## src/rtl/kmkz_trap_ctrl.sv

```systemverilog
// Machine-mode trap controller: sticky pending bits, priority select, mepc/mcause/mstatus update, eret.
// Define KMKZ_VECTORED_TRAP_EN to allow vectored interrupt dispatch via mtvec[0].
module kmkz_trap_ctrl #(
  parameter int          NUM_IRQ   = 8,
  parameter logic [31:0] TRAP_BASE = 32'h8
) (
  input  logic               clk_i,
  input  logic               rst_i,
  input  logic               x_stall_i,
  input  logic               x_kill_i,
  input  logic               d_is_csr_i,
  input  logic               d_is_eret_i,
  input  logic [11:0]        d_csr_sel_i,
  input  logic [31:0]        x_csr_write_value_i,
  input  logic [NUM_IRQ-1:0] exp_irq_i,
  input  logic               exp_tick_i,
  input  logic               exp_breakpoint_i,
  input  logic               exp_unaligned_load_i,
  input  logic               exp_unaligned_store_i,
  input  logic               exp_invalid_insn_i,
  input  logic [31:0]        x_exception_pc_i,
  output logic               x_exception_o,
  output logic [31:0]        x_exception_pc_o,
  output logic [31:0]        x_exception_vector_o,
  output logic [31:0]        csr_mstatus_o,
  output logic [31:0]        csr_mip_o,
  output logic [31:0]        csr_mie_o,
  output logic [31:0]        csr_mepc_o,
  output logic [31:0]        csr_mcause_o,
  output logic [31:0]        csr_mtvec_o
);

  localparam logic [11:0] CSR_MSTATUS = 12'h300;
  localparam logic [11:0] CSR_MIE     = 12'h304;
  localparam logic [11:0] CSR_MTVEC   = 12'h305;
  localparam logic [11:0] CSR_MEPC    = 12'h341;
  localparam logic [11:0] CSR_MIP     = 12'h344;

  localparam logic [31:0] IRQ_MASK  = ((32'h1 << NUM_IRQ) - 32'h1) << 16;
  localparam logic [31:0] SYNC_MASK = 32'h0000_005C;
  localparam logic [31:0] MIE_MASK  = IRQ_MASK | 32'h0000_0080;
  localparam logic [31:0] MIP_MASK  = MIE_MASK | SYNC_MASK;
`ifdef KMKZ_VECTORED_TRAP_EN
  localparam logic [31:0] MTVEC_MASK = 32'hFFFF_FFFD;
`else
  localparam logic [31:0] MTVEC_MASK = 32'hFFFF_FFFC;
`endif

  localparam logic [0:0] ST_RUN     = 1'b0;
  localparam logic [0:0] ST_HANDLER = 1'b1;

  logic [0:0]  state_q;
  logic [31:0] mip_q, mie_q, mepc_q, mcause_q, mtvec_q;
  logic        mstatus_mie_q, mstatus_mpie_q;

  logic        adv, trap_take, csr_wr, eret;
  logic [31:0] irq_ext, sync_set, int_set, elig_v, w1c, take_clr, mip_d, base;
  logic [4:0]  take_code;
  logic        take_irq;

  assign adv      = ~x_stall_i & ~x_kill_i;
  assign irq_ext  = 32'(exp_irq_i) << 16;
  assign sync_set = {25'b0, exp_unaligned_store_i, 1'b0, exp_unaligned_load_i,
                     exp_breakpoint_i, exp_invalid_insn_i, 2'b0};
  assign int_set  = ({24'b0, exp_tick_i, 7'b0} | irq_ext) & mie_q;

  // An illegal instruction is seen the same cycle it arrives, before it lands in mip.
  assign elig_v = (mip_q | {29'b0, exp_invalid_insn_i, 2'b0})
                & (SYNC_MASK | (mstatus_mie_q ? mie_q : 32'b0));

  always_comb begin
    take_code = 5'd0;
    take_irq  = 1'b0;
    for (int k = NUM_IRQ - 1; k >= 0; k--) begin
      if (elig_v[16+k]) begin
        take_code = 5'(16 + k);
        take_irq  = 1'b1;
      end
    end
    if (elig_v[7]) begin take_code = 5'd7; take_irq = 1'b1; end
    if (elig_v[6]) begin take_code = 5'd6; take_irq = 1'b0; end
    if (elig_v[4]) begin take_code = 5'd4; take_irq = 1'b0; end
    if (elig_v[3]) begin take_code = 5'd3; take_irq = 1'b0; end
    if (elig_v[2]) begin take_code = 5'd2; take_irq = 1'b0; end
  end

  assign x_exception_o = rst_i & (state_q == ST_RUN) & (|elig_v);
  assign trap_take     = adv & x_exception_o;
  assign csr_wr        = adv & d_is_csr_i & ~trap_take;
  assign eret          = adv & d_is_eret_i & (state_q == ST_HANDLER);

  // Clearing the taken sync bit beats its source; a W1C loses to its source.
  assign w1c      = (csr_wr && d_csr_sel_i == CSR_MIP) ? x_csr_write_value_i : 32'b0;
  assign take_clr = (trap_take && !take_irq) ? (32'h1 << take_code) : 32'b0;
  assign mip_d    = (((mip_q & ~w1c) | sync_set | int_set) & ~take_clr) & MIP_MASK;

  assign base = {mtvec_q[31:2], 2'b00};
`ifdef KMKZ_VECTORED_TRAP_EN
  assign x_exception_vector_o = (mtvec_q[0] && x_exception_o && take_irq)
                              ? base + {25'b0, take_code, 2'b00} : base;
`else
  assign x_exception_vector_o = base;
`endif

  always_ff @(posedge clk_i or negedge rst_i) begin
    if (!rst_i) begin
      state_q        <= ST_RUN;
      mip_q          <= 32'b0;
      mie_q          <= 32'b0;
      mepc_q         <= 32'b0;
      mcause_q       <= 32'b0;
      mtvec_q        <= TRAP_BASE & MTVEC_MASK;
      mstatus_mie_q  <= 1'b0;
      mstatus_mpie_q <= 1'b0;
    end else begin
      mip_q <= mip_d;
      if (trap_take) begin
        mepc_q         <= x_exception_pc_i;
        mcause_q       <= {take_irq, 26'b0, take_code};
        mstatus_mpie_q <= mstatus_mie_q;
        mstatus_mie_q  <= 1'b0;
        state_q        <= ST_HANDLER;
      end else begin
        if (csr_wr) begin
          case (d_csr_sel_i)
            CSR_MSTATUS: begin
              mstatus_mie_q  <= x_csr_write_value_i[3];
              mstatus_mpie_q <= x_csr_write_value_i[7];
            end
            CSR_MIE:   mie_q   <= x_csr_write_value_i & MIE_MASK;
            CSR_MEPC:  mepc_q  <= {x_csr_write_value_i[31:2], 2'b00};
            CSR_MTVEC: mtvec_q <= x_csr_write_value_i & MTVEC_MASK;
            default: ;
          endcase
        end
        if (eret) begin
          mstatus_mie_q  <= mstatus_mpie_q;
          mstatus_mpie_q <= 1'b1;
          state_q        <= ST_RUN;
        end
      end
    end
  end

  assign x_exception_pc_o = mepc_q;
  assign csr_mstatus_o    = {24'b0, mstatus_mpie_q, 3'b0, mstatus_mie_q, 3'b0};
  assign csr_mip_o        = mip_q;
  assign csr_mie_o        = mie_q;
  assign csr_mepc_o       = mepc_q;
  assign csr_mcause_o     = mcause_q;
  assign csr_mtvec_o      = mtvec_q;

endmodule

```

## config.mk

```make
export PLATFORM = asap7
export DESIGN_NAME = kmkz_trap_ctrl
export DESIGN_NICKNAME = d
export VERILOG_FILES = /design/src/rtl/kmkz_trap_ctrl.sv
export SDC_FILE = /design/constraint.sdc
export NUM_CORES = 1
export LEC_CHECK = 0
export ABC_AREA = 1
export ABC_CLOCK_PERIOD_IN_PS = 200
export BUFFER_PORTS_ARGS = -buffer_cell BUFx2_ASAP7_75t_R
export CAP_MARGIN = 40
export CORE_UTILIZATION = 44
export CORNER = BC
export CTS_BUF_LIST = BUFx8_ASAP7_75t_R BUFx16f_ASAP7_75t_R
export DETAILED_ROUTE_END_ITERATION = 7
export PLACE_DENSITY = 0.83
export RECOVER_POWER = 50
export SLEW_MARGIN = 5
export SYNTH_ARGS = -nofsm -noshare
export SYNTH_HDL_FRONTEND = slang
export SYNTH_SLANG_ARGS = --single-unit
```

## constraint.sdc

```tcl
# times in ps, capacitances in fF
create_clock -name clk_i -period 200 [get_ports clk_i]
set_input_delay 10 -clock clk_i [delete_from_list [all_inputs] [get_ports clk_i]]
set_output_delay 10 -clock clk_i [all_outputs]
set_load 0.5 [all_outputs]
```

# Word-level counts from Yosys, hierarchy flattened
# Index checks and enable logic that the tools add are counted.
word_totals:
  in_bits: 95
  wordCells: 91
  output_inout_bits: 257
  register_bits: 93
op_classes:
  eq_ne: 5
  shift: 1
  n_bitwise: 22
  mux: 42
  reduce_logical: 13
op_table:
  columns: ["op", "n"]
  rows:
  - ["$and A24 B24 Y24", 4]
  - ["$mux W32", 3]
  - ["$mux W24", 3]
  - ["$mux W5", 13]
  - ["$eq A12 B10 Y1 const B", 5]
  - ["$not A24 Y24", 2]
  - ["$reduce_or A32 Y1", 1]
  - ["$or A24 B24 Y24", 1]
  - ["$or A24 B3 Y24", 1]
  - ["$or A24 B7 Y24", 1]
  - ["$or A8 B24 Y24", 1]
  - ["$shl A1 B5 Y24 const A", 1]
  - ["$mux W1", 23]
  - ["$and A1 B1 Y1", 8]
  - ["$reduce_and A3 Y1", 2]
  - ["$reduce_bool A2 Y1", 3]
  - ["$reduce_bool A3 Y1", 2]
  - ["$not A1 Y1", 4]
  - ["$reduce_and A2 Y1", 2]
  - ["$logic_and A1 B1 Y1", 2]
  - ["$logic_not A1 Y1", 1]

# Depth between registers and ports, before layout
# Gate-level depths: netlist (run 1).
depth:
  word_depth: 20
  mapped_depth: 12
  mapped_depth_nobuf: 11

# Worst setup path after synthesis (run 1)
# Ideal clock, no wire load.
synth_path:
  kind: "register -> register"
  from: "reg mstatus_mie_q"
  to: "reg mepc_q[10], in the netlist csr_mepc_o[10]"
  path_slack_ps: -21.8
  synth_period_minus_slack_ps: 221.8
  stages_incl_launch_ff: 12
  required_time_ps: 184.7
  setup_ps: 15.3
  arrival_ps: 206.5
  n_path_buf: 2
  path_cell_list: "DFFASRHQNx1 BUFx12f NOR3x1 NOR2x2 INVx2 NOR2x1 NAND2x1 OAI21x1 NAND2x2 BUFx4f OAI21x1 OAI21x1"
synth_between:
  elab_chain_len: 9
  elab_cells_between_ends: 11
  cone_classes: "mux (2); bitwise (5); reduce/logical (4)"
synth_rtl:
  columns: ["element", "line_no", "source"]
  rows:
  - ["start, declared", "54", "logic mstatus_mie_q, mstatus_mpie_q;"]
  - ["start signal, assigned", "127", "mstatus_mie_q <= x_csr_write_value_i[3];"]
  - ["start signal, assigned", "137", "mstatus_mie_q <= mstatus_mpie_q;"]
  - ["$mux W24 *", "69", "& (SYNC_MASK | (mstatus_mie_q ? mie_q : 32'b0));"]
  - ["$and A24 B24 Y24 *", "69", null]
  - ["$reduce_or A32 Y1 *", "87", "assign x_exception_o = rst_i & (state_q == ST_RUN) & (|elig_v);"]
  - ["$and A1 B1 Y1 *", "87", null]
  - ["$and A1 B1 Y1 *", "88", "assign trap_take = adv & x_exception_o;"]
  - ["$not A1 Y1 (no source line)", null, null]
  - ["$and A1 B1 Y1", "89", "assign csr_wr = adv & d_is_csr_i & ~trap_take;"]
  - ["$reduce_bool A2 Y1 (no source line)", null, null]
  - ["$reduce_and A2 Y1 (no source line)", null, null]
  - ["end signal, assigned", "118", "mepc_q <= x_exception_pc_i;"]
  - ["end signal, assigned", "131", "CSR_MEPC: mepc_q <= {x_csr_write_value_i[31:2], 2'b00};"]
  - ["end, declared", "53", "logic [31:0] mip_q, mie_q, mepc_q, mcause_q, mtvec_q;"]
# Every way passes the cells marked *; elsewhere a longest branch is shown, timed or not.
# A chain may end at the register's enable or synchronous reset.

# Final worst setup path (run 1)
layout_path:
  from: "reg mstatus_mie_q"
  to: "reg mepc_q[29], in the netlist csr_mepc_o[29]"
# The elaborated chain is that of the path after synthesis.

==> results of run 1 <==
timing repair:
item	4_1_cts	5_1_grt
gates cloned	11	1
pin swaps	74	55
endpoints found under the hold margin	94	1
setup buffers	19	2
hold buffers	94	1
gates resized for setup	75	26
endpoints found under the setup margin	93	93
routing by layer:
layer  part of all wire, %  wire, um  GRT usage (%)  vias to the layer above
M1                       -         -              -                     3011
M2                      32       812           22.7                     4018
M3                      50      1260           22.6                      730
M4                      12       300           3.53                      219
M5                     6.7       170           4.76                        0
M6                       0         0              0                        0
M7                       0         0              0                        -
how the worst max path moves through the flow:
stage | from | endpoint | slack [ps] | cells past startpoint
floorplan | mstatus_mie_q | csr_mie_o[7] | -19 | 10
global placement | mstatus_mie_q | mstatus_mie_q | -27 | 12
detailed placement | mstatus_mie_q | mstatus_mie_q | -29 | 12
CTS | mstatus_mie_q | csr_mepc_o[29] | -38 | 13
global route | mstatus_mie_q | csr_mepc_o[30] | -48 | 13
finish | mstatus_mie_q | csr_mepc_o[29] | -40 | 13
cell type report:
cell class              count  area [um^2]  area share [%]
flip-flops and latches     92         34.9            26.0
inverters                 181         8.03            5.98
clock buffers              10         1.75            1.30
repair buffers            443         38.2            28.4
well taps                 108         3.15            2.35
tie cells                 195         8.53            6.35
multi-input cells         364         39.4            29.3
clock inverters             6        0.379           0.282
sequential cells by signal, summed over array words and instances, names as in the netlist:
| register | flops |
|---|---|
| csr_mcause_o | 5 |
| csr_mepc_o | 32 |
| mstatus_mie_q | 1 |
| csr_mip_o | 13 |
| state_q | 1 |
| mstatus_mpie_q | 1 |
| csr_mtvec_o | 30 |
| csr_mie_o | 9 |
power groups by stage:
stage	registers, mW	clock network, mW	logic, mW
2_1_floorplan	0.850	0	0.625
3_3_place_gp	0.868	0	0.862
3_5_place_dp	0.870	0	0.875
4_1_cts	0.858	0.492	1.05
5_1_grt	0.869	0.511	1.11
6_report	0.861	0.490	1.06
cells by family (layout without fill, tap and decap cells):
group / after synthesis / count (layout)
AO/OA/AOI/OAI: 129 / 129
buffers and inverters: 374 / 640
other: 2 / 195
flip-flops: 92 / 92
AND/OR/NAND/NOR: 235 / 235
placed cells by master, fill, tap and decap left out, drive strengths merged:
| cell | netlist | layout |
|---|---|---|
| AND2 | 8 | 8 |
| AND3 | 10 | 10 |
| AO21 | 9 | 9 |
| AOI21 | 12 | 12 |
| BUF | 193 | 453 |
| DFFASRHQN | 92 | 92 |
| INV | 181 | 187 |
| NAND2 | 86 | 86 |
| NAND3 | 5 | 5 |
| NOR2 | 88 | 88 |
| NOR3 | 6 | 6 |
| OA21 | 3 | 3 |
| OAI21 | 105 | 105 |
| OR2 | 2 | 2 |
| OR3 | 30 | 30 |
| TIEHI | 1 | 92 |
| TIELO | 1 | 103 |
tightest hold or removal path, delay by kind of cell:
family / cells / cell delay, ps
buffers and inverters: 3 / 38
AOI/OAI and AO/OA: 1 / 8
per-stage QoR:
stage	hold slack [ps]	utilization (%)	setup TNS, ps	worst slack, ps
after global placement	22.9	54.7	-1993	-27.0
after global routing	0.175	62.9	-3691	-48.2
after detailed placement	23.0	54.7	-2145	-28.7
final	0.888	62.9	-2805	-40.0
after floorplan	-15.8	-	-1273	-18.8
after CTS	0.274	62.1	-2629	-37.9
==> results by stage, run 1 <==
Power and ir drop:
- The power per standard cell area is around 18000 nW/um^2.
- The maximum ir drop on the vdd rail is ~5.6 mV.
- The part of the total power dissipated in combinational logic is a little over two fifths.
- For this design the total switching power over the nets is around 860 uW.
- The sequential fraction of design power is 35.7%.
- The clock network fraction of total power is 20.3%.
- For this design the static power due to leakage is a little under 80 nW.
- Net switching is around 36% of the power.
- Cell internal power was estimated by the tool at roughly 1.5 mW.
- Overall power consumption after layout is estimated at about 2.4 mW.

Cells and area:
- Relative to the synthesized area, the layout overhead comes to 41.0%.
- At the end of the flow, the number of nets in the layout was 1381.
- The count of cells in the finished layout, fillers not included, comes to roughly 1400.
- The count of inserted antenna diode cells is 0.
- The fraction of final layout cells with drive strength greater than 1 is roughly two fifths.
- The cell area after layout is between 100 and 150 um^2.
- The layout has 1010 filler cells.

GRT:
- The pin count of the biggest net entering global routing is 93.
- Global routing used 10.9% of the available tracks.
- The first global-routing pass estimated just under 4 mm of wire.
- The number of global-route vias before repair came to ~8000.
- The total congestion overflow after global routing is 0.

Detailed routing:
- After detailed routing, the number of remaining DRC violations is 0.
- For this run, the detailed router's first-pass iteration total came to 3.
- The remaining number of nets flagged by the antenna check after routing is 0.
- The final route contains approximately 8000 vias.
- The first routing iteration left 86 violations.
- After detailed routing, the number of vias per cell comes to 5.70.
- The wire length per cell after detailed routing is between 1.5 and 2 um.
- The final wirelength is between 2 and 3 mm.

Timing:
- Subtracting the final worst setup slack from the clock period gives around 240 ps.
- The final worst-path cycle share is 120%.
- The worst clock skew is between 3 and 4 ps.
- The transition at the pin with the smallest max-transition slack is between 300 and 400 ps.
- Setup repair after global routing could not meet its margin everywhere.
- The relative max-transition margin is -4.62%.
- Setup violations remaining at the end of the flow were counted as 93.
- The number of hold-slack violations in the final timing report is 0.
- The count of pins over their slew limit is slightly below 70.
- The final setup slack of the worst path is -40.0 ps.
- Static timing analysis puts the maximum clock frequency at between 4 and 5 GHz.

Die:
- The floorplan step defined a die boundary enclosing about 280 um^2.
- The core area is about 210 um^2.
- between 300 and 400 I/O pins were placed.
- In this run the core area contains 54 standard-cell rows.
- The die height is approximately 17 um.
- The floorplan step set the die width to 16.7 um.
- For this configuration, the core starts out at a cell density of between 40% and 50%.

Status:
- The checks that failed: max-slew violations, negative setup slack.
- The flow ran to the end, but the final reports show violations.

Synth:
- Synthesis instantiated 27 different standard cells from the library.
- In the synthesized netlist, the cells that appear most often are 178 x BUFx2, 174 x INVx1, 105 x OAI21x1, 92 x DFFASRHQNx1, 83 x NOR2x1.
- The number of instances in the synthesized netlist is around 830.
- For this run, the number of Yosys warnings is 1.
- The share of synthesized registers carrying an async set or reset is between 90% and 100%.
- By area the synthesized netlist is led by DFFASRHQNx1 37%, BUFx2 14%, OAI21x1 13%, INVx1 8.0%, NOR2x1 7.6%.
- The dominant combinational cell family by area after synthesis is buffers and inverters.
- The cell area that synthesis handed to floorplanning was around 95 um^2.
- The number of storage elements in the synthesis netlist is between 90 and 100.
- Summing the areas of all compound-gate instances in the mapped netlist gives between 10% and 20% of the synthesized area.
- The cell with the most instances after synthesis is BUFx2.
- In the synthesized netlist the dominant register cell turns out to be DFFASRHQNx1.
- The synthesized-area fraction occupied by xor and xnor cells is 0%.
- The adder and majority cell fraction of the synthesized area is 0%.
- The sequential share of the synthesized area is a little over a third.
- After synthesis, the largest area contributor takes up 36.6% of total cell area.
- The per-instance average area after synthesis is around 0.11 um^2.
- DFFASRHQNx1 takes more of the synthesized area than any other cell.
- The synthesized netlist devotes a little under a quarter of its cell area to simple gates.

Clock tree:
- The buffer cell driving the clock tree root is BUFx8.
- The total CTS buffers is 9.
- The H-tree level count is 3.
- The TritonCTS clock tree is built.
- The CTS sink count is between 90 and 100.
- The clock input transition at the sequential cells of the worst setup and hold paths is ~15 ps.
- Counting along the longest clock path gives a buffer depth of 2.
- The latest clock arrival within the worst-skew pair is 43 ps.

Critical path:
- Data on the critical path is required at its endpoint by ~230 ps.
- The kind of capture point of the worst setup path is a flop.
- The startpoint type of the worst setup path is a flop.
- For the worst setup path, the data arrival time is between 200 and 300 ps.
- The origin of the critical flop-to-flop path is mstatus_mie_q.
- The worst register-to-register path ends at csr_mepc_o[29].
- The setup slack on the worst flop-to-flop path is -40 ps.
- The worst reg-to-reg path cell count is 13.
- Traced cell by cell, the critical path runs through BUFx3 -> BUFx6f -> NOR3x2 -> NOR2x2 -> INVx2 -> NOR2x1 -> NAND2x1 -> OAI21x1 -> NAND2x2 -> BUFx6f -> BUFx6f -> OAI21x1 -> OAI21x1.
- The number of buffers and inverters on the critical path is 5.
- The critical path is of the flop to flop type.
- The worst-path maximum fanout is 6.
- The slowest stage of the critical path belongs to the cell DFFASRHQNx1.
- For this run, the slowest stage of the critical path takes between 40 and 50 ps.
- Among cell families on the critical path, the largest total delay comes from buffers and inverters.

Placed design:
- The placed wire-length estimate after detailed placement is roughly 1.9 mm.
- The final estimated routing congestion in global placement is approximately 0.55.
- The total placed instance area is approximately 120 um^2.
- Once placement completed, the tool counted placed cells totaling between 1000 and 1500.
- The number of input and output port buffers inserted is roughly 250.

Hold path:
- The path with the worst hold slack has its endpoint at csr_mie_o[23].
- In this run the most critical hold path is launched from x_csr_write_value_i[23].
- The min-delay analysis places its worst path in the category input port to flop.
- The hold path depth is 4.

Run:
- The max-capacitance violation count is 0.
(Power assumes the default switching activity.)
==> run 2, diff against run 1 <==
CORE_ASPECT_RATIO = 1.25   (was default)
GPL_ROUTABILITY_DRIVEN = 0   (was default)
==> run 2 against run 1 <==
  * The flow still finishes with violations (max-slew violations, negative setup slack)
  * Non-clock buffer count fell by 14
  * Critical path depth fell by 1
  * Combinational power fell by 4%
  * Total power rose by 0.28%
  * Count of clock-buffer cells in the layout fell by 1
  * Routed wire length rose by 0.20%
  * Hold slack improved by 0.37 ps
  * First-iteration DRC count rose by 8.1%
==> results by stage, run 2 (same netlist as run 1, synthesis figures left out) <==
Die:
- The effective utilization at floorplan is 44.8% (+0.17 points).
- The standard-cell row count is 60 (+11%).
- The boundary pin count is 352 (unchanged).
- The floorplan die width is 15.2 um (-9.3%).
- The die height is 18.4 um (+10%).
- The core area was 213 um^2 (-0.37%).
- The die outline area came to 280 um^2 (+0.13%).

Run:
- The max-capacitance violation count came to 0 (unchanged).

Clock tree:
- The H-tree level count is 3 (unchanged).
- The maximum clock insertion buffer count is 2 (unchanged).
- The latest clock arrival within the worst-skew pair is 43 ps (about the same).
- The clock input transition at the sequential cells of the worst setup and hold paths is 16 ps (about the same).
- The TritonCTS clock tree is built.
- The buffer cell driving the clock tree root is BUFx8.
- The total CTS buffers is 9 (unchanged).
- The CTS sink count was 92 (unchanged).

Detailed routing:
- The DRC violations left is 0 (unchanged).
- The sum of M4 wire segment lengths after detailed routing is 319 um (+6.3%).
- The number of detailed-routing iterations run before antenna repair is 4 (+1).
- The remaining number of nets flagged by the antenna check after routing is 0 (unchanged).
- The length of routed wiring on M2 is 731 um (-10%).
- The total M3 wirelength after detailed routing was 1.31 mm (+4.0%).
- The wire length per cell after detailed routing is 1.82 um (+0.34%).
- The number of DRC violations after detailed-routing iteration 0 was 93 (+8.1%).
- The final wirelength is 2.55 mm (+0.20%).
- The via count normalized by instance count is 5.72 (+0.23%).
- The routed via count was 7985 (+0.088%).

Cells and area:
- The most common library cell in the layout ignoring fill and taps is BUFx2.
- The number of flip-flops in the largest register was 32 (unchanged).
- The top cell types in the final layout, fill and taps aside, are 344 x BUFx2, 174 x INVx1, 105 x OAI21x1.
- The fraction of final layout cells with drive strength greater than 1 was 39.5% (-0.97 points).
- Compared with the post-synthesis result, the final layout area differs by 39.0%.
- The number of fillers in the final layout was 1003 (-0.69%).
- The flip-flop and latch area is 34.9 um^2 (unchanged).
- The net count of the finished layout came to 1367 (-1.0%).
- The multi-input combinational cell area is 39.0 um^2 (-1.1%).
- The count of inserted antenna diode cells came to 0 (unchanged).
- The cell area after layout was 132 um^2 (-1.4%).

Critical path:
- The kind of capture point of the worst setup path is a flop.
- The required time of the worst setup path is 228 ps (about the same).
- The data arrival time at the worst-slack endpoint is 268 ps (about the same).
- The startpoint type of the worst setup path is a flop.
- The worst setup path category is flop to flop.
- The worst-path maximum fanout is 23 (+17).

Placed design:
- The total placed instance area came to 117 um^2 (+0.27%).
- The number of input and output port buffers inserted is 246 (unchanged).
- The placed wire-length estimate after detailed placement is 1.93 mm (+3.2%).

Power and ir drop:
- The power per standard cell area was 18300 nW/um^2 (+1.7%).
- The reported leakage power is 74.0 nW (-5.4%).
- The part of the total power dissipated in combinational logic came to 42.2% (-1.8 points).
- The maximum ir drop on the vdd rail was 5.97 mV (+6.8%).
- The sequential fraction of design power is 35.8% (about the same).
- The net switching share of the total power is 37.8% (+2.0 points).
- The net switching power is 914 uW (+5.8%).
- The internal cell power is 1.50 mW (-2.8%).
- The clock network fraction of total power is 22.0% (+1.7 points).

Timing:
- The transition at the pin with the smallest max-transition slack is 343 ps (+7.90 ps).
- The number of hold-slack violations in the final timing report came to 0 (unchanged).
- The number of setup violations in the final report is 93 (unchanged).
- The final setup slack of the worst path is -40.4 ps (-0.393 ps).
- Setup repair after global routing could not meet its margin everywhere.
- The count of pins over their slew limit is 49 (-28%).
- The final critical delay including setup and external delays is 240 ps (+0.393 ps).
- The upper clock frequency limit was 4.16 GHz (-0.16%).
- The relative max-transition margin came to -7.09% (-2.5 points).
- The final worst-path cycle share is 120% (+0.20 points).
- The worst clock skew is 3.54 ps (-0.345 ps).
- The worst hold slack is 1.26 ps (+0.371 ps).

Status:
- The final reports fail on max-slew violations, negative setup slack.
- The flow ran to the end, but the final reports show violations.

Hold path:
- The class of the worst hold path is input port to flop.

GRT:
- The total congestion overflow after global routing is 0 (unchanged).
- The number of global-route vias before repair is 7804 (-2.7%).
- The global-route wire length before repair is 3.86 mm (-1.6%).
- The pin count of the biggest net entering global routing is 93 (unchanged).
- The overall track demand over capacity in global routing is 10.8% (-0.11 points).
==> run 2: repair_timing <==
action | CTS | global route
gates cloned | 6 | 1
pin swaps | 3 | 15
hold endpoints to repair | 74 | 29
setup endpoints to repair | 93 | 93
setup buffers | 10 | 4
hold buffers | 93 | 5
gates resized for setup | 41 | 24
==> run 2: path summary, 6_finish.rpt <==
| kind | from | endpoint | slack [ps] | cells past startpoint |
|---|---|---|---|---|
| setup / recovery | mstatus_mie_q | csr_mepc_o[15] | -40 | 12 |
| hold / removal | exp_irq_i[5] | csr_mip_o[21] | 1 | 5 |
| setup reg to reg | mstatus_mie_q | csr_mepc_o[15] | -40 | 12 |
| hold reg to reg | csr_mepc_o[15] | csr_mepc_o[15] | 39 | 1 |
| max in group asynchronous | rst_i | csr_mtvec_o[3] | 11 | 3 |
| min in group asynchronous | rst_i | csr_mepc_o[31] | 49 | 3 |
==> run 2: power groups by stage <==
stage | Combinational, mW | Sequential, mW | Clock [mW]
after floorplan | 0.625 | 0.850 | 0
after global placement | 0.879 | 0.872 | 0
after detailed placement | 0.893 | 0.873 | 0
after CTS | 1.00 | 0.861 | 0.535
after global routing | 1.07 | 0.873 | 0.553
final | 1.02 | 0.866 | 0.532
==> run 2: final cells by class <==
type                       instances  share of cell area [%]
tap                              120                    2.64
sequential                        92                    26.4
clock inverter                     7                    1.02
inverter                         181                    6.07
timing repair buffer             429                    26.8
multi-input combinational        364                    29.4
tie                              195                    6.44
clock buffer                       9                    1.19
==> run 2: per-layer routing <==
layer  GRT usage, %  part of all wire, %  vias up
M1                -                    -     2984
M2             20.5                   29     4088
M3             23.2                   51      697
M4             3.78                   13      214
M5             5.47                  7.3        2
M6                0                    0        0
M7                0                    0        -
==> run 2: stage by stage <==
stage	util [%]	setup TNS, ps	setup WS, ps	power [mW]	cells
6_report	62.3	-2982	-40.4	2.42	1397
5_1_grt	62.3	-3951	-51.1	2.50	1397
4_1_cts	61.3	-2818	-37.7	2.40	1388
3_5_place_dp	55.1	-2145	-31.2	1.77	1264
3_3_place_gp	55.1	-1902	-26.7	1.75	1264
2_1_floorplan	-	-1273	-18.8	1.47	1025
==> run 2: worst max-delay path, cell delays in order (launching register included) <==
cell and delay, ps:
DFFASRHQNx1 47, BUFx6f 21, BUFx6f 15, NOR3x2 9, NOR2x2 13, INVx2 8, NOR2x1 10, NAND2x1 10
OAI21x1 17, NAND2x2 15, BUFx10 26, BUFx3 19, OAI21x1 8
==> run 3, diff against run 2 <==
ABC_AREA = default   (was 1)
CORE_UTILIZATION = 43   (was 44)
CTS_BUF_LIST = BUFx16f_ASAP7_75t_R   (was BUFx8_ASAP7_75t_R BUFx16f_ASAP7_75t_R)
==> run 3 against run 2 <==
  * The run ends with negative setup slack unresolved
  * Clock power is 39% higher
  * Sequential power is 17% lower
  * Global-route usage is 0.48 points higher
  * Routed wire length hardly changed
  * Synthesized area is 8.0% lower
  * Cell count is 7.3% lower
  * Clock skew is 0.42 ps lower
  * Critical path depth is 6 lower
  * Core utilization is 1.3 points lower
  * Synthesized cell count is 12% lower
  * Register-to-register slack better by 36 ps
==> results by stage, run 3 <==
Timing:
- The final setup slack of the worst path is -4.79 ps (+35.6 ps).
- The final total negative setup slack is -79.4 ps (+2903 ps).
- The number of setup violations in the final report is 44 (-53%).
- The upper clock frequency limit is 4.88 GHz (+17%).
- The worst clock skew came to 3.12 ps (-0.423 ps).
- Setup repair after global routing could not meet its margin everywhere.
- The final worst-path cycle share is 102% (-18 points).
- The count of pins over their slew limit is 0 (-100%).
- The final critical delay including setup and external delays is 205 ps (-35.6 ps).
- The relative max-transition margin is 2.62% (+9.7 points).
- The number of hold-slack violations in the final timing report came to 0 (unchanged).
- The transition at the pin with the smallest max-transition slack came to 312 ps (-31.1 ps).

Critical path:
- The data arrival time at the worst-slack endpoint is 229 ps (-40 ps).
- The setup slack on the worst flop-to-flop path is -5 ps (+36 ps).
- The required time of the worst setup path is 224 ps (-4 ps).
- In this run the critical register-to-register path is launched from csr_mip_o[6].
- The worst register-to-register path ends at csr_mepc_o[29].
- The worst-path maximum fanout was 16 (-30%).
- The worst setup path category is flop to flop.
- The startpoint type of the worst setup path is a flop.
- The worst reg-to-reg path cell count is 6 (-6).
- The kind of capture point of the worst setup path is a flop.

Status:
- The run finished, with violations left.
- The checks that failed: negative setup slack.

Cells and area:
- The number of flip-flops in the largest register is 32 (unchanged).
- The synthesis-to-finish area growth is 38.4%.
- The cell area after layout is 121 um^2 (-8.4%).
- The fraction of final layout cells with drive strength greater than 1 is 44.6% (+5.1 points).
- The count of inserted antenna diode cells is 0 (unchanged).
- The library cell used most frequently in the layout, excluding fill and tap cells, is BUFx2.
- The number of fillers in the final layout is 1002 (-0.10%).
- The net count of the finished layout is 1269 (-7.2%).
- The library cells used most frequently in the layout, excluding fill and tap cells, are 384 x BUFx2, 130 x INVx1, 103 x TIELOx1.

Hold path:
- The startpoint of the tightest hold check path is exp_breakpoint_i.
- The class of the worst hold path is input port to flop.
- The hold path depth is 3 (-2).
- The path with the worst hold slack has its endpoint at csr_mip_o[3].

GRT:
- The total congestion overflow after global routing was 0 (unchanged).
- The number of global-route vias before repair came to 7729 (-0.96%).
- The pin count of the biggest net entering global routing is 93 (unchanged).
- The overall track demand over capacity in global routing is 11.3% (+0.48 points).
- The global-route wire length before repair is 3.77 mm (-2.2%).

Die:
- The die outline area came to 265 um^2 (-5.2%).
- The standard-cell row count is 58 (-3.3%).
- The core area is 199 um^2 (-6.5%).
- The effective utilization at floorplan is 44.1% (-0.73 points).
- The die height came to 18.0 um (-2.7%).
- The floorplan die width is 14.8 um (-2.6%).
- The boundary pin count is 352 (unchanged).

Placed design:
- The number of input and output port buffers inserted is 246 (unchanged).
- The total placed instance area is 106 um^2 (-9.4%).
- The placed wire-length estimate after detailed placement is 1.87 mm (-3.1%).

Synth:
- Sorting the synthesized cells by area gives the leading types as DFFASRHQNx1 40%, BUFx2 15%, AO21x1 8.7%, INVx1 6.5%, OA21x2 5.6%.
- The most used flip-flop cell after synthesis is DFFASRHQNx1.
- The number of instances in the synthesized netlist is 736 (-12%).
- After synthesis, the most frequently instantiated cells are 181 x BUFx2, 131 x INVx1, 92 x DFFASRHQNx1, 87 x AO21x1, 48 x OA21x2.
- The number of storage elements in the synthesis netlist is 92 (unchanged).
- Among all cell types in the netlist, the one instantiated most often is BUFx2.
- The fraction of synthesized cell area taken by the top area cell type came to 39.8% (+3.2 points).
- The area of the mapped netlist is 87.6 um^2 (-8.0%).
- The number of library cell types mapped by synthesis was 37 (+37%).
- The total number of yosys warnings was 1 (unchanged).
- Summed over all instances, the cell type with the most area after synthesis is DFFASRHQNx1.
- The share of synthesized registers carrying an async set or reset is 100% (unchanged).
- The sequential share of the synthesized area is 39.8% (+3.2 points).
- The per-instance average area after synthesis was 0.119 um^2 (+4.0%).

Power and ir drop:
- The part of the total power dissipated in combinational logic is 32.2% (-10 points).
- The internal cell power is 1.47 mW (-2.4%).
- The net switching power is 684 uW (-25%).
- The sequential fraction of design power came to 33.4% (-2.4 points).
- The power per standard cell area was 17700 nW/um^2 (-2.8%).
- The maximum ir drop on the vdd rail is 5.98 mV (about the same).
- The net switching share of the total power came to 31.8% (-6.0 points).
- The clock network fraction of total power was 34.4% (+12 points).
- The reported leakage power was 67.9 nW (-8.2%).

Detailed routing:
- The number of detailed-routing iterations run before antenna repair is 5 (+1).
- The via count normalized by instance count is 5.97 (+4.4%).
- The wire length per cell after detailed routing came to 1.97 um (+7.8%).
- The final wirelength came to 2.55 mm (about the same).
- The sum of M4 wire segment lengths after detailed routing was 377 um (+18%).
- The number of DRC violations after detailed-routing iteration 0 was 173 (+86%).
- The total M3 wirelength after detailed routing came to 1.25 mm (-4.9%).
- The routed via count is 7731 (-3.2%).
- The DRC violations left is 0 (unchanged).
- The length of routed wiring on M2 was 742 um (+1.5%).
- The remaining number of nets flagged by the antenna check after routing is 0 (unchanged).

Clock tree:
- The maximum clock insertion buffer count is 2 (unchanged).
- The buffer cell driving the clock tree root is BUFx16f.
- The TritonCTS clock tree is built.
- The total CTS buffers came to 9 (unchanged).
- The H-tree level count was 3 (unchanged).
- The CTS sink count is 92 (unchanged).
- The latest clock arrival within the worst-skew pair is 39 ps (-4 ps).
- The clock input transition at the sequential cells of the worst setup and hold paths is 10 ps (-6 ps).

Run:
- The max-capacitance violation count is 0 (unchanged).
run 3: cell types whose count changed after synthesis, moves of 9 or more:
cell | before | now
NAND2x1 | 80 | 13
AOI21x1 | 12 | 31
OAI21x1 | 105 | 2
OR3x1 | 30 | 5
INVx1 | 174 | 131
NOR2x1 | 83 | 35
OA21x2 | 3 | 48
AND4x1 | 0 | 36
AO22x1 | 0 | 9
AO21x1 | 9 | 87
run 3: worst max path at each step:
stage | start | slack, ps | depth (start not counted) | endpoint
after detailed placement | csr_mip_o[4] | -1 | 6 | csr_mepc_o[29]
after CTS | csr_mip_o[3] | -2 | 6 | csr_mepc_o[7]
after floorplan | mstatus_mie_q | 0.8 | 7 | csr_mip_o[4]
final | csr_mip_o[6] | -5 | 6 | csr_mepc_o[29]
after global routing | csr_mip_o[6] | -7 | 6 | csr_mepc_o[29]
after global placement | csr_mip_o[4] | 0.2 | 6 | csr_mepc_o[29]
run 3: final cells by class:
class / instances / area, um^2 / share of cell area (%)
clock buffers: 9 / 2.89 / 2.38
clock inverters: 7 / 0.802 / 0.662
repair buffers: 434 / 33.2 / 27.4
multi-input cells: 310 / 31.7 / 26.1
inverters: 132 / 5.80 / 4.79
tie cells: 195 / 8.53 / 7.04
well taps: 116 / 3.38 / 2.79
flip-flops and latches: 92 / 34.9 / 28.8
run 3: cells by family after synthesis:
logic type             count (synthesis)  synth area share (%)
buffers and inverters                333                  24.1
AOI/OAI and AO/OA                    196                  23.6
and+or+nand+nor                      113                  12.3
DFF                                   92                  39.8
other                                  2                0.0999
run 3: per-stage QoR:
stage                     utilization (%)  hold WS (ps)  instances  setup slack, ps  total power, mW
after detailed placement             53.4          24.3       1131            -1.45             1.34
after global placement               53.4          24.0       1131            0.206             1.33
after CTS                            60.7        0.0158       1288            -1.79             2.15
final                                61.0          1.14       1295            -4.79             2.15
after global routing                 61.0         0.234       1295            -7.20             2.22
after floorplan                         -         -15.8        929            0.763             1.16
run 3: critical path, stage by stage, from the launching register on:
cell and delay [ps]:
DFFASRHQNx1 43, AND3x1 24, AND4x2 32, AO31x2 33
BUFx6f 26, NOR2x1 13, AOI21x1 10
run 3: repair_timing:
item / 4_1_cts / 5_1_grt
hold endpoints to repair: 84 / 10
cloned: 2 / 2
gates resized for setup: 9 / 5
endpoints found under the setup margin: 30 / 73
setup buffers: 4 / 3
hold buffers: 135 / 3
pin swaps: 4 / 0
run 3: power groups by stage:
| stage | Clock (mW) | Sequential (mW) | Combinational (mW) |
|---|---|---|---|
| after floorplan | 0 | 0.715 | 0.445 |
| after global placement | 0 | 0.726 | 0.604 |
| after detailed placement | 0 | 0.726 | 0.613 |
| after CTS | 0.742 | 0.716 | 0.689 |
| after global routing | 0.762 | 0.722 | 0.731 |
| final | 0.740 | 0.718 | 0.694 |
run 3: layer usage:
metal	vias up	GRT usage, %	part of all wire, %
M1	2890	-	-
M2	3921	21.1	29
M3	716	23.8	49
M4	200	5.65	15
M5	2	5.01	7.1
M6	2	0	0
M7	-	0	0
